===== config.mk =====
export PLATFORM = asap7
export DESIGN_NAME = rom_streamer
export DESIGN_NICKNAME = d
export VERILOG_FILES = /design/src/rtl/rom_streamer.sv
export SDC_FILE = /design/constraint.sdc
export NUM_CORES = 1
export LEC_CHECK = 0
export CAP_MARGIN = 20
export CORE_MARGIN = 1
export CORE_UTILIZATION = 50
export CORNER = BC
export CTS_CLUSTER_SIZE = 20
export DETAILED_ROUTE_END_ITERATION = 8
export DONT_BUFFER_PORTS = 1
export GPL_ROUTABILITY_DRIVEN = 0
export PLACE_DENSITY_LB_ADDON = 0.05
export SYNTH_ARGS = -nofsm -noshare
export SYNTH_HDL_FRONTEND = slang
export SYNTH_SLANG_ARGS = --single-unit

===== constraint.sdc =====
# times in ps, capacitances in fF
create_clock -name clk -period 450 [get_ports clk]
set_clock_uncertainty 20 [all_clocks]
set_input_delay 90 -clock clk [delete_from_list [all_inputs] [get_ports clk]]
set_output_delay 90 -clock clk [all_outputs]
set_load 1 [all_outputs]

===== src/rtl/rom_streamer.sv =====
// rom_streamer: streams a burst of consecutive words from a combinational ROM onto a valid/ready stream.
// Latency: first beat valid 2 cycles after an accepted start, then one beat per cycle while out_ready=1.
// Backpressure: out_ready=0 stalls ROM fetches; out_data/out_valid/out_last hold until the beat transfers.
// Optional feature: define ROM_STREAMER_CSUM_EN to build the running XOR checksum on csum.
module rom_streamer #(
  parameter int ADDR_WIDTH = 8,
  parameter int DATA_WIDTH = 8
) (
  input  logic                  clk,
  input  logic                  reset,
  input  logic                  start,
  input  logic [ADDR_WIDTH-1:0] start_addr,
  input  logic [ADDR_WIDTH:0]   len,
  output logic [ADDR_WIDTH-1:0] rom_addr,
  output logic                  rom_ce,
  output logic                  rom_ren,
  input  logic [DATA_WIDTH-1:0] rom_data,
  output logic [DATA_WIDTH-1:0] out_data,
  output logic                  out_valid,
  input  logic                  out_ready,
  output logic                  out_last,
  output logic                  busy,
  output logic                  done,
  output logic [DATA_WIDTH-1:0] csum
);

  typedef enum logic [1:0] {IDLE, READ, DONE} state_t;

  localparam logic [ADDR_WIDTH:0]   CNT_ONE  = 1;
  localparam logic [ADDR_WIDTH-1:0] ADDR_ONE = 1;

  state_t                state;
  logic [ADDR_WIDTH-1:0] addr;      // next address to fetch
  logic [ADDR_WIDTH:0]   count;     // words still to fetch
  logic [ADDR_WIDTH-1:0] addr_hold; // address of the most recent fetch
  logic                  fetch;
  logic                  xfer;

  // The ROM answers in the same cycle, so the fetch strobe must be combinational:
  // it depends on this cycle's out_ready. Between fetches rom_addr parks on the last address.
  assign fetch    = (state == READ) && (count != '0) && (!out_valid || out_ready);
  assign xfer     = out_valid && out_ready;
  assign rom_ce   = fetch;
  assign rom_ren  = fetch;
  assign rom_addr = fetch ? addr : addr_hold;

  // Burst control FSM with registered stream, busy and done outputs.
  always_ff @(posedge clk) begin
    if (reset) begin
      state     <= IDLE;
      addr      <= '0;
      count     <= '0;
      addr_hold <= '0;
      out_data  <= '0;
      out_valid <= 1'b0;
      out_last  <= 1'b0;
      busy      <= 1'b0;
      done      <= 1'b0;
    end else begin
      done <= 1'b0;
      case (state)
        IDLE: begin
          if (start) begin
            addr  <= start_addr;
            count <= len;
            busy  <= 1'b1;
            if (len == '0) begin
              state <= DONE;
              done  <= 1'b1;
            end else begin
              state <= READ;
            end
          end
        end
        READ: begin
          if (fetch) begin
            // A fetch both refills the output register and retires any beat being accepted.
            out_data  <= rom_data;
            out_valid <= 1'b1;
            out_last  <= (count == CNT_ONE);
            addr      <= addr + ADDR_ONE;
            count     <= count - CNT_ONE;
            addr_hold <= addr;
          end else if (xfer) begin
            out_valid <= 1'b0;
            out_last  <= 1'b0;
            if (out_last) begin
              state <= DONE;
              done  <= 1'b1;
            end
          end
        end
        DONE: begin
          state <= IDLE;
          busy  <= 1'b0;
        end
        default: begin
          state <= IDLE;
          busy  <= 1'b0;
        end
      endcase
    end
  end

`ifdef ROM_STREAMER_CSUM_EN
  // Running XOR of every transferred beat; cleared when a burst is accepted.
  always_ff @(posedge clk) begin
    if (reset) begin
      csum <= '0;
    end else if (state == IDLE && start) begin
      csum <= '0;
    end else if (state == READ && xfer) begin
      csum <= csum ^ out_data;
    end
  end
`else
  assign csum = '0;
`endif

endmodule

== Word level (Yosys, flattened, before mapping) ==
Index checks and enable logic that the tools add are counted.
Storage, ports and cells
  flip-flop bits (word level): 39
Operators by class
  add/sub/neg operators: 2
  equality and inequality tests: 7
  mux-type cells: 24
  bitwise logic cells: 1
  reduce and logical (&&, ||, !) cells: 15
Operator list (count)
  2-to-1 mux 8 bit: 3
  2-to-1 mux 9 bit: 2
  case mux 9 bit (2 select lines): 1
  case mux 8 bit (2 select lines): 1
  2-to-1 mux 2 bit: 5
  != test 2 bit (second input constant): 5
  equality test 9 x 1 -> 1 bit (second input constant): 1
  logical NOT 9 bit: 1
  2-to-1 mux 1 bit: 9
  nonzero test 9 bit: 1
  subtractor 9 x 1 -> 9 bit (second input constant): 1
  adder 8 x 1 -> 8 bit (second input constant): 1
  AND reduction 2 bit: 3
  case mux 1 bit (2 select lines): 2
  case mux 2 bit (2 select lines): 1
  AND reduction 4 bit: 1
  nonzero test 2 bit: 2
  logical AND 1 bit: 3
  AND reduction 3 bit: 1
  equality test 2 x 1 -> 1 bit (second input constant): 1
  logical NOT 2 bit: 1
  logical NOT 1 bit: 1
  logical OR 1 bit: 1
  NOT 1 bit: 1

== Logic depth before layout (Yosys ltp) ==
Gate-level depths: netlist (run 1).
  depth after elaboration: 5
  depth in mapped cells: 7

== Worst setup path before layout (run 1) ==
OpenSTA, ideal clock, no wires.
  kind: input to output
  start: input port out_ready
  end: output port rom_ren
  data arrival time: 188.2 ps
  data required time: 340.0 ps
  slack: 151.8 ps
  cell stages on the path: 6
  cells stage by stage: OA211x2 -> BUFx2 -> NAND2x1 -> BUFx3 -> INVx2 -> BUFx2
Between the ends
  longest elaborated chain between the ends: 2
RTL lines
  start, declared: RTL line 20  | input logic out_ready,
  logical OR 1 bit: RTL line 41  | assign fetch = (state == READ) && (count != '0) && (!out_valid || out_ready);
  logical AND 1 bit: RTL line 41
  end, declared: RTL line 16  | output logic rom_ren,
Every way passes these cells.

== Final worst setup path (run 1) ==
  start: register count[1]
  end: output port rom_addr[5]
Between the ends
  longest elaborated chain between the ends: 4
RTL lines
  start, declared: RTL line 34  | logic [ADDR_WIDTH:0] count;
  start signal, assigned: RTL line 65  | count <= len;
  start signal, assigned: RTL line 82  | count <= count - CNT_ONE;
  nonzero test 9 bit: RTL line 41
  logical AND 1 bit (2 in series): RTL line 41
  2-to-1 mux 8 bit
  end, declared: RTL line 14  | output logic [ADDR_WIDTH-1:0] rom_addr,
Every way passes these cells.

==> results of run 1 <==
## cells by family (layout without fill, tap and decap cells)
family / after synthesis / after routing / share of synthesized area [%]
buffers and inverters: 57 / 39 / 11.1
other: 1 / 8 / 0.139
DFF: 39 / 39 / 36.2
AOI/OAI and AO/OA: 90 / 90 / 30.6
and+or+nand+nor: 74 / 74 / 22.0
## report_power, final
group	internal [mW]	switching (mW)
sequential	0.156	0.0146
clock	0.0335	0.0481
combinational	0.0522	0.0613
## per-layer routing
metal | GRT usage (%) | vias to the layer above | wire [um]
M6 | 0 | 0 | 0
M1 | - | 885 | -
M2 | 16.3 | 1182 | 235
M7 | 0 | - | 0
M3 | 15.2 | 131 | 286
M5 | 4.18 | 0 | 48
M4 | 3.06 | 42 | 56
## worst reg2reg max path, delay by kind of cell (launching register included)
kind	cells	stage delay (ps)
and+or+nand+nor	3	134
DFF	1	57
AOI/OAI and AO/OA	1	41
## metrics by stage
stage | setup slack, ps | total power [mW] | std cells | cell area (um2) | utilization (%)
finish | 82.9 | 0.366 | 308 | 32.2 | 52.2
global route | 70.4 | 0.378 | 308 | 32.2 | 52.2
CTS | 82.3 | 0.368 | 308 | 32.2 | 52.2
detailed placement | 120 | 0.290 | 300 | 31.5 | 51.0
global placement | 121 | 0.288 | 299 | 31.3 | 50.6
floorplan | 152 | 0.286 | 268 | 31.7 | -
## sequential cells by signal, summed over array words and instances, names as in the netlist
signal,count
done,1
out_data,8
addr_hold,8
busy,1
out_last,1
state,2
out_valid,1
count,9
addr,8
## cells in the final DEF, fill, tap and decap left out
cell,Yosys,routed
AND2x2_ASAP7_75t_R,14,14
AND3x1_ASAP7_75t_R,19,19
AND4x1_ASAP7_75t_R,3,3
AND4x2_ASAP7_75t_R,1,1
AND5x1_ASAP7_75t_R,1,1
AO21x1_ASAP7_75t_R,38,38
AO221x1_ASAP7_75t_R,1,1
AO22x1_ASAP7_75t_R,1,1
AO32x1_ASAP7_75t_R,14,14
AOI21x1_ASAP7_75t_R,12,12
AOI221x1_ASAP7_75t_R,2,2
BUFx10_ASAP7_75t_R,0,1
BUFx12_ASAP7_75t_R,0,1
BUFx2_ASAP7_75t_R,19,5
DFFHQNx1_ASAP7_75t_R,39,39
INVx1_ASAP7_75t_R,28,28
INVx2_ASAP7_75t_R,2,2
INVx3_ASAP7_75t_R,0,1
INVx5_ASAP7_75t_R,0,1
NAND2x1_ASAP7_75t_R,8,8
NAND2x2_ASAP7_75t_R,2,2
NAND3x1_ASAP7_75t_R,1,1
NOR2x1_ASAP7_75t_R,11,11
OA211x2_ASAP7_75t_R,15,15
OAI21x1_ASAP7_75t_R,7,7
OR2x2_ASAP7_75t_R,1,1
OR3x1_ASAP7_75t_R,6,6
OR4x1_ASAP7_75t_R,5,5
OR5x1_ASAP7_75t_R,2,2
TIELOx1_ASAP7_75t_R,1,8
## cell type report
class                           instances  share of cell area (%)
Tap cell                               58                    5.25
Sequential cell                        39                    35.3
Inverter                               30                    4.16
Tie cell                                8                    1.09
Multi-Input combinational cell        164                    51.2
Timing Repair Buffer                    1                   0.633
Clock inverter                          2                   0.543
Clock buffer                            6                    1.85
## path summary, 6_finish.rpt
check	endpoint	slack, ps
setup / recovery	rom_addr[5]	83
hold / removal	addr[6]	22
setup reg to reg	out_data[4]	190
hold reg to reg	out_last	30
## cell usage after synthesis, drive strengths merged
master | count | area [um2]
NOR2 | 11 | 0.962
AND3 | 19 | 1.66
OR3 | 6 | 0.525
INV | 30 | 1.34
AND5 | 1 | 0.117
BUF | 27 | 2.14
OAI21 | 7 | 0.816
NAND3 | 1 | 0.160
OR5 | 2 | 0.233
AND2 | 14 | 1.22
AO22 | 1 | 0.131
AO221 | 1 | 0.146
TIELO | 1 | 0.0437
NAND2 | 10 | 0.991
AOI21 | 12 | 1.40
AO32 | 14 | 1.63
OR2 | 1 | 0.0875
AOI221 | 2 | 0.408
OA211 | 15 | 1.75
AND4 | 4 | 0.423
OR4 | 5 | 0.510
DFFHQN | 39 | 11.4
AO21 | 38 | 3.32
==> impl_metrics.ini, run 1 <==
[run]
drv_cap = 0

[timing]
worst-slew-pin-transition_ps = 159
finalSetupViolations = 0
fmaxAchievable_mhz = 2720
final_min_period_over_clock_period_pct = 81.6
fin_setup_tns_ps = 0
timing.hold.ws_ps = 22.5
drv_slew = 0
final.min_clock_period_ps = 367
slew-limit-headroom_pct = 50.4
hold_viol_final = 0
grt_setup_unrepaired = false

[critical_path]
timing.setup.critical_path_class = reg -> out
worst_path_max_delay_cell = NAND2x1_ASAP7_75t_R
crit_cells = 4
cp-start-kind = flop
crit_buf_inv = 0
worst-endpoint-required_ps = 340
end_kind = output pin
critPathLaunch = count[1]
critPathArrivalTime_ps = 257
worst_r2r_startpoint = count[1]
cp_slowest_stage_delay_ps = 68
critical_path_peak_fanout = 20
timing.critical_path.max_delay_family = simple AND/OR/NAND/NOR gates
rr_worst_depth = 4
critical_path.cell_chain = AND4x2 -> NAND2x2 -> NAND2x1 -> AOI21x1

[yosys]
post_synth_num_cell_types = 28
summed_instance_area_of_the_synthesized_netlist_um2 = 31.4
synthesis.area_per_instance_um2 = 0.120
synthesis.yosys.warnings = 1
postSynthCellCount = 261
yosysSeqAreaShare_pct = 36.2
ys_seq_elements = 39

[hold_path]
hold_path_depth = 1
hp-start = reset
timing.hold.worst.class = in -> reg

[final_layout]
n_fill_cell = 369
fin_nets = 278
area_growth_pct = 2.65
multi_input_combinational_cell_area_um2 = 16.5
drive_gt1_share_pct = 17.6
sequential_cell_area_um2 = 11.4
number_of_inserted_diodes = 0

[floorplanning]
row_count = 29
io_pins = 59
floorplan.initialDensity_pct = 50.9
core_ar_um2 = 61.7
die-area_um2 = 98.5
floorplan.die.height_um = 9.93
floorplan.die.width_um = 9.93

[route]
avgRoutedWirePerCell_um = 2.04
num_vias = 2240
post-route-drc-count = 0
routed_via_density = 7.27
drt_first_pass_iters = 4
first_iter_violations = 61
wirelength_um = 627
drt.antenna.violating_nets = 0

[outcome]
status = finished, final reports clean

[cts]
postCtsSetupRepairBufs = 0
clock_buffer_count_from_cts = 5
number_of_clock_sinks_seen_by_cts = 39
cts_max_level = 2
clkSlewWorstSetupHoldPaths_ps = 29
cts-root-buf = BUFx2_ASAP7_75t_R
cts_tree = done
holdBufCountCts = 0
maximum_clock_path_buffer_count = 2
cts_resized = 0
clkLatencyLatePin_ps = 40

[global_routing]
grt-ovfl-total = 0
grt_start_max_net_pins = 34
total_global_route_track_usage_pct = 7.90
first_pass_grt_wire_length_mm = 1.00
via_count_of_the_first_global_routing_pass = 2155

[placed_design]
port-buffer-count = 0
place.detailed.hpwl_um = 451

[pwr]
vdd.ir_drop.worst_uv = 1820
p_per_area_mw_per_mm2 = 11300
leakagePower_nw = 17.6
Note: power is estimated with default switching activity, not from simulation.
==> run 2: changes to the inputs <==
Clock period 450 ps to 310 ps, I/O delays scaled along.
==> impl_metrics.ini, run 2 (synthesis results as in run 1) <==
[floorplanning]
floorplan.die.width_um = 9.93
die-area_um2 = 98.5
row_count = 29
core_ar_um2 = 61.7
floorplan.die.height_um = 9.93
io_pins = 59
floorplan.initialDensity_pct = 50.9

[final_layout]
final_common_cell = AO21x1_ASAP7_75t_R
register_bank_with_the_most_flops = count
fin_nets = 285
stdcell_area_um2 = 32.8
n_fill_cell = 371
layout_common_cells = 38 x AO21x1_ASAP7_75t_R, 37 x DFFHQNx1_ASAP7_75t_R, 28 x INVx1_ASAP7_75t_R
largest_register_ff_count = 9
number_of_inserted_diodes = 0
drive_gt1_share_pct = 20.6
area_growth_pct = 4.36

[timing]
fmaxAchievable_mhz = 3300
final_min_period_over_clock_period_pct = 97.7
hold_viol_final = 0
worst-slew-pin-transition_ps = 151
grt_setup_unrepaired = false
final.min_clock_period_ps = 303
finalSetupViolations = 0
slew-limit-headroom_pct = 52.9
drv_slew = 0
final.setup.worst_slack_ps = 7.11
fin_setup_tns_ps = 0

[cts]
maximum_clock_path_buffer_count = 2
clkSlewWorstSetupHoldPaths_ps = 29
clkLatencyLatePin_ps = 40
cts_max_level = 2
cts-root-buf = BUFx2_ASAP7_75t_R
clock_buffer_count_from_cts = 5
cts_tree = done
number_of_clock_sinks_seen_by_cts = 39

[hold_path]
hold_path_depth = 2
hp-start = start_addr[4]
whs_endpoint = addr[4]
timing.hold.worst.class = in -> reg

[global_routing]
grt-ovfl-total = 0
total_global_route_track_usage_pct = 8.13
via_count_of_the_first_global_routing_pass = 2142
first_pass_grt_wire_length_mm = 1.03
grt_start_max_net_pins = 34

[pwr]
p_per_area_mw_per_mm2 = 16400
leakagePower_nw = 18.3
comb_power_share_pct = 31.7
p_int_mw = 0.355
total_switching_power_mw = 0.182
pwr-share-seq_pct = 46.3
power.share.switching_pct = 34.0
vdd.ir_drop.worst_uv = 3210
clkPwrFrac_pct = 22.0

[critical_path]
critical_path_peak_fanout = 20
worst-endpoint-required_ps = 228
timing.rr.end = count[6]
worst_path_max_delay_cell = DFFHQNx1_ASAP7_75t_R
timing.setup.critical_path_class = reg -> out
end_kind = output pin
r2r_slack_ps = 55
rr_worst_depth = 6
cp-start-kind = flop
cp_slowest_stage_delay_ps = 54
critPathArrivalTime_ps = 221
worst_r2r_startpoint = count[1]
critical_path.cell_chain = INVx2 -> OA211x2 -> NAND2x1 -> BUFx4f -> AOI21x1

[route]
detailroute.wirelength.m4_um = 64
topRoutingLayerUsed = M5
drt.antenna.violating_nets = 0
wirelength_um = 639
first_iter_violations = 51
avgRoutedWirePerCell_um = 2.03
routed_via_density = 7.33
drt_first_pass_iters = 2
post-route-drc-count = 0
wl_m2_um = 237
wl_m3_um = 295
num_vias = 2309

[placed_design]
post-place-ws_ps = 47.0
placement.cell_area_um2 = 31.7
place.detailed.hpwl_um = 443
port-buffer-count = 0

[outcome]
status = finished, final reports clean

[run]
drv_cap = 0
[run 2: cell count changes in the layout (fill, tap and decap cells not counted)]
cell	delta
BUFx3_ASAP7_75t_R	+6
DFFHQNx1_ASAP7_75t_R	-2
DFFHQNx2_ASAP7_75t_R	+2
BUFx10_ASAP7_75t_R	-1
BUFx2_ASAP7_75t_R	+1
BUFx4f_ASAP7_75t_R	+1
[run 2: metal layers]
metal,vias up,GRT usage (%)
M4,43,3.43
M7,-,0
M2,1232,17.0
M5,0,3.75
M1,899,-
M3,135,15.7
M6,0,0
[run 2: metrics by stage]
step                total power [mW]  hold slack (ps)  instances  util, %
floorplan                      0.415             24.7        268        -
global placement               0.420             27.3        304     51.3
detailed placement             0.420             26.5        304     51.3
CTS                            0.535             4.26        313     52.7
global route                   0.555             3.60        315     53.1
finish                         0.537             5.48        315     53.1
[run 2: worst max path at each step]
stage | cells past startpoint | from | end
after global placement | 5 | count[1] | rom_addr[5]
after CTS | 5 | count[4] | rom_addr[5]
after global routing | 5 | state[0] | rom_addr[6]
after detailed placement | 5 | count[1] | rom_addr[5]
after floorplan | 7 | state[0] | rom_ren
final | 5 | state[0] | rom_addr[5]
[run 2: final cells by class]
class | instances | area [um2] | share of cell area [%]
multi-input combinational | 164 | 16.5 | 50.4
tap | 58 | 1.69 | 5.16
sequential | 39 | 11.4 | 34.8
timing repair buffer | 8 | 0.714 | 2.18
clock buffer | 6 | 0.598 | 1.82
inverter | 30 | 1.34 | 4.09
tie | 8 | 0.350 | 1.07
clock inverter | 2 | 0.175 | 0.534
[run 2: repair_timing]
action | CTS | global route
setup endpoints to repair | 8 | 10
pin swaps | 0 | 1
hold buffers | 1 | 0
endpoints found under the hold margin | 5 | 0
gates resized for setup | 1 | 2
setup buffers | 0 | 2
[run 2: power groups by stage]
stage	Combinational, mW	Sequential, mW	Clock, mW
2_1_floorplan	0.163	0.253	0
3_3_place_gp	0.165	0.255	0
3_5_place_dp	0.165	0.255	0
4_1_cts	0.166	0.248	0.120
5_1_grt	0.179	0.250	0.126
6_report	0.170	0.248	0.118
[run 2: worst max-delay path: cells and delay by family, from the launching register on]
family / cells / cell delay (ps)
compound gates: 2 / 60
buf+inv: 2 / 43
flops: 1 / 54
simple gates: 1 / 16
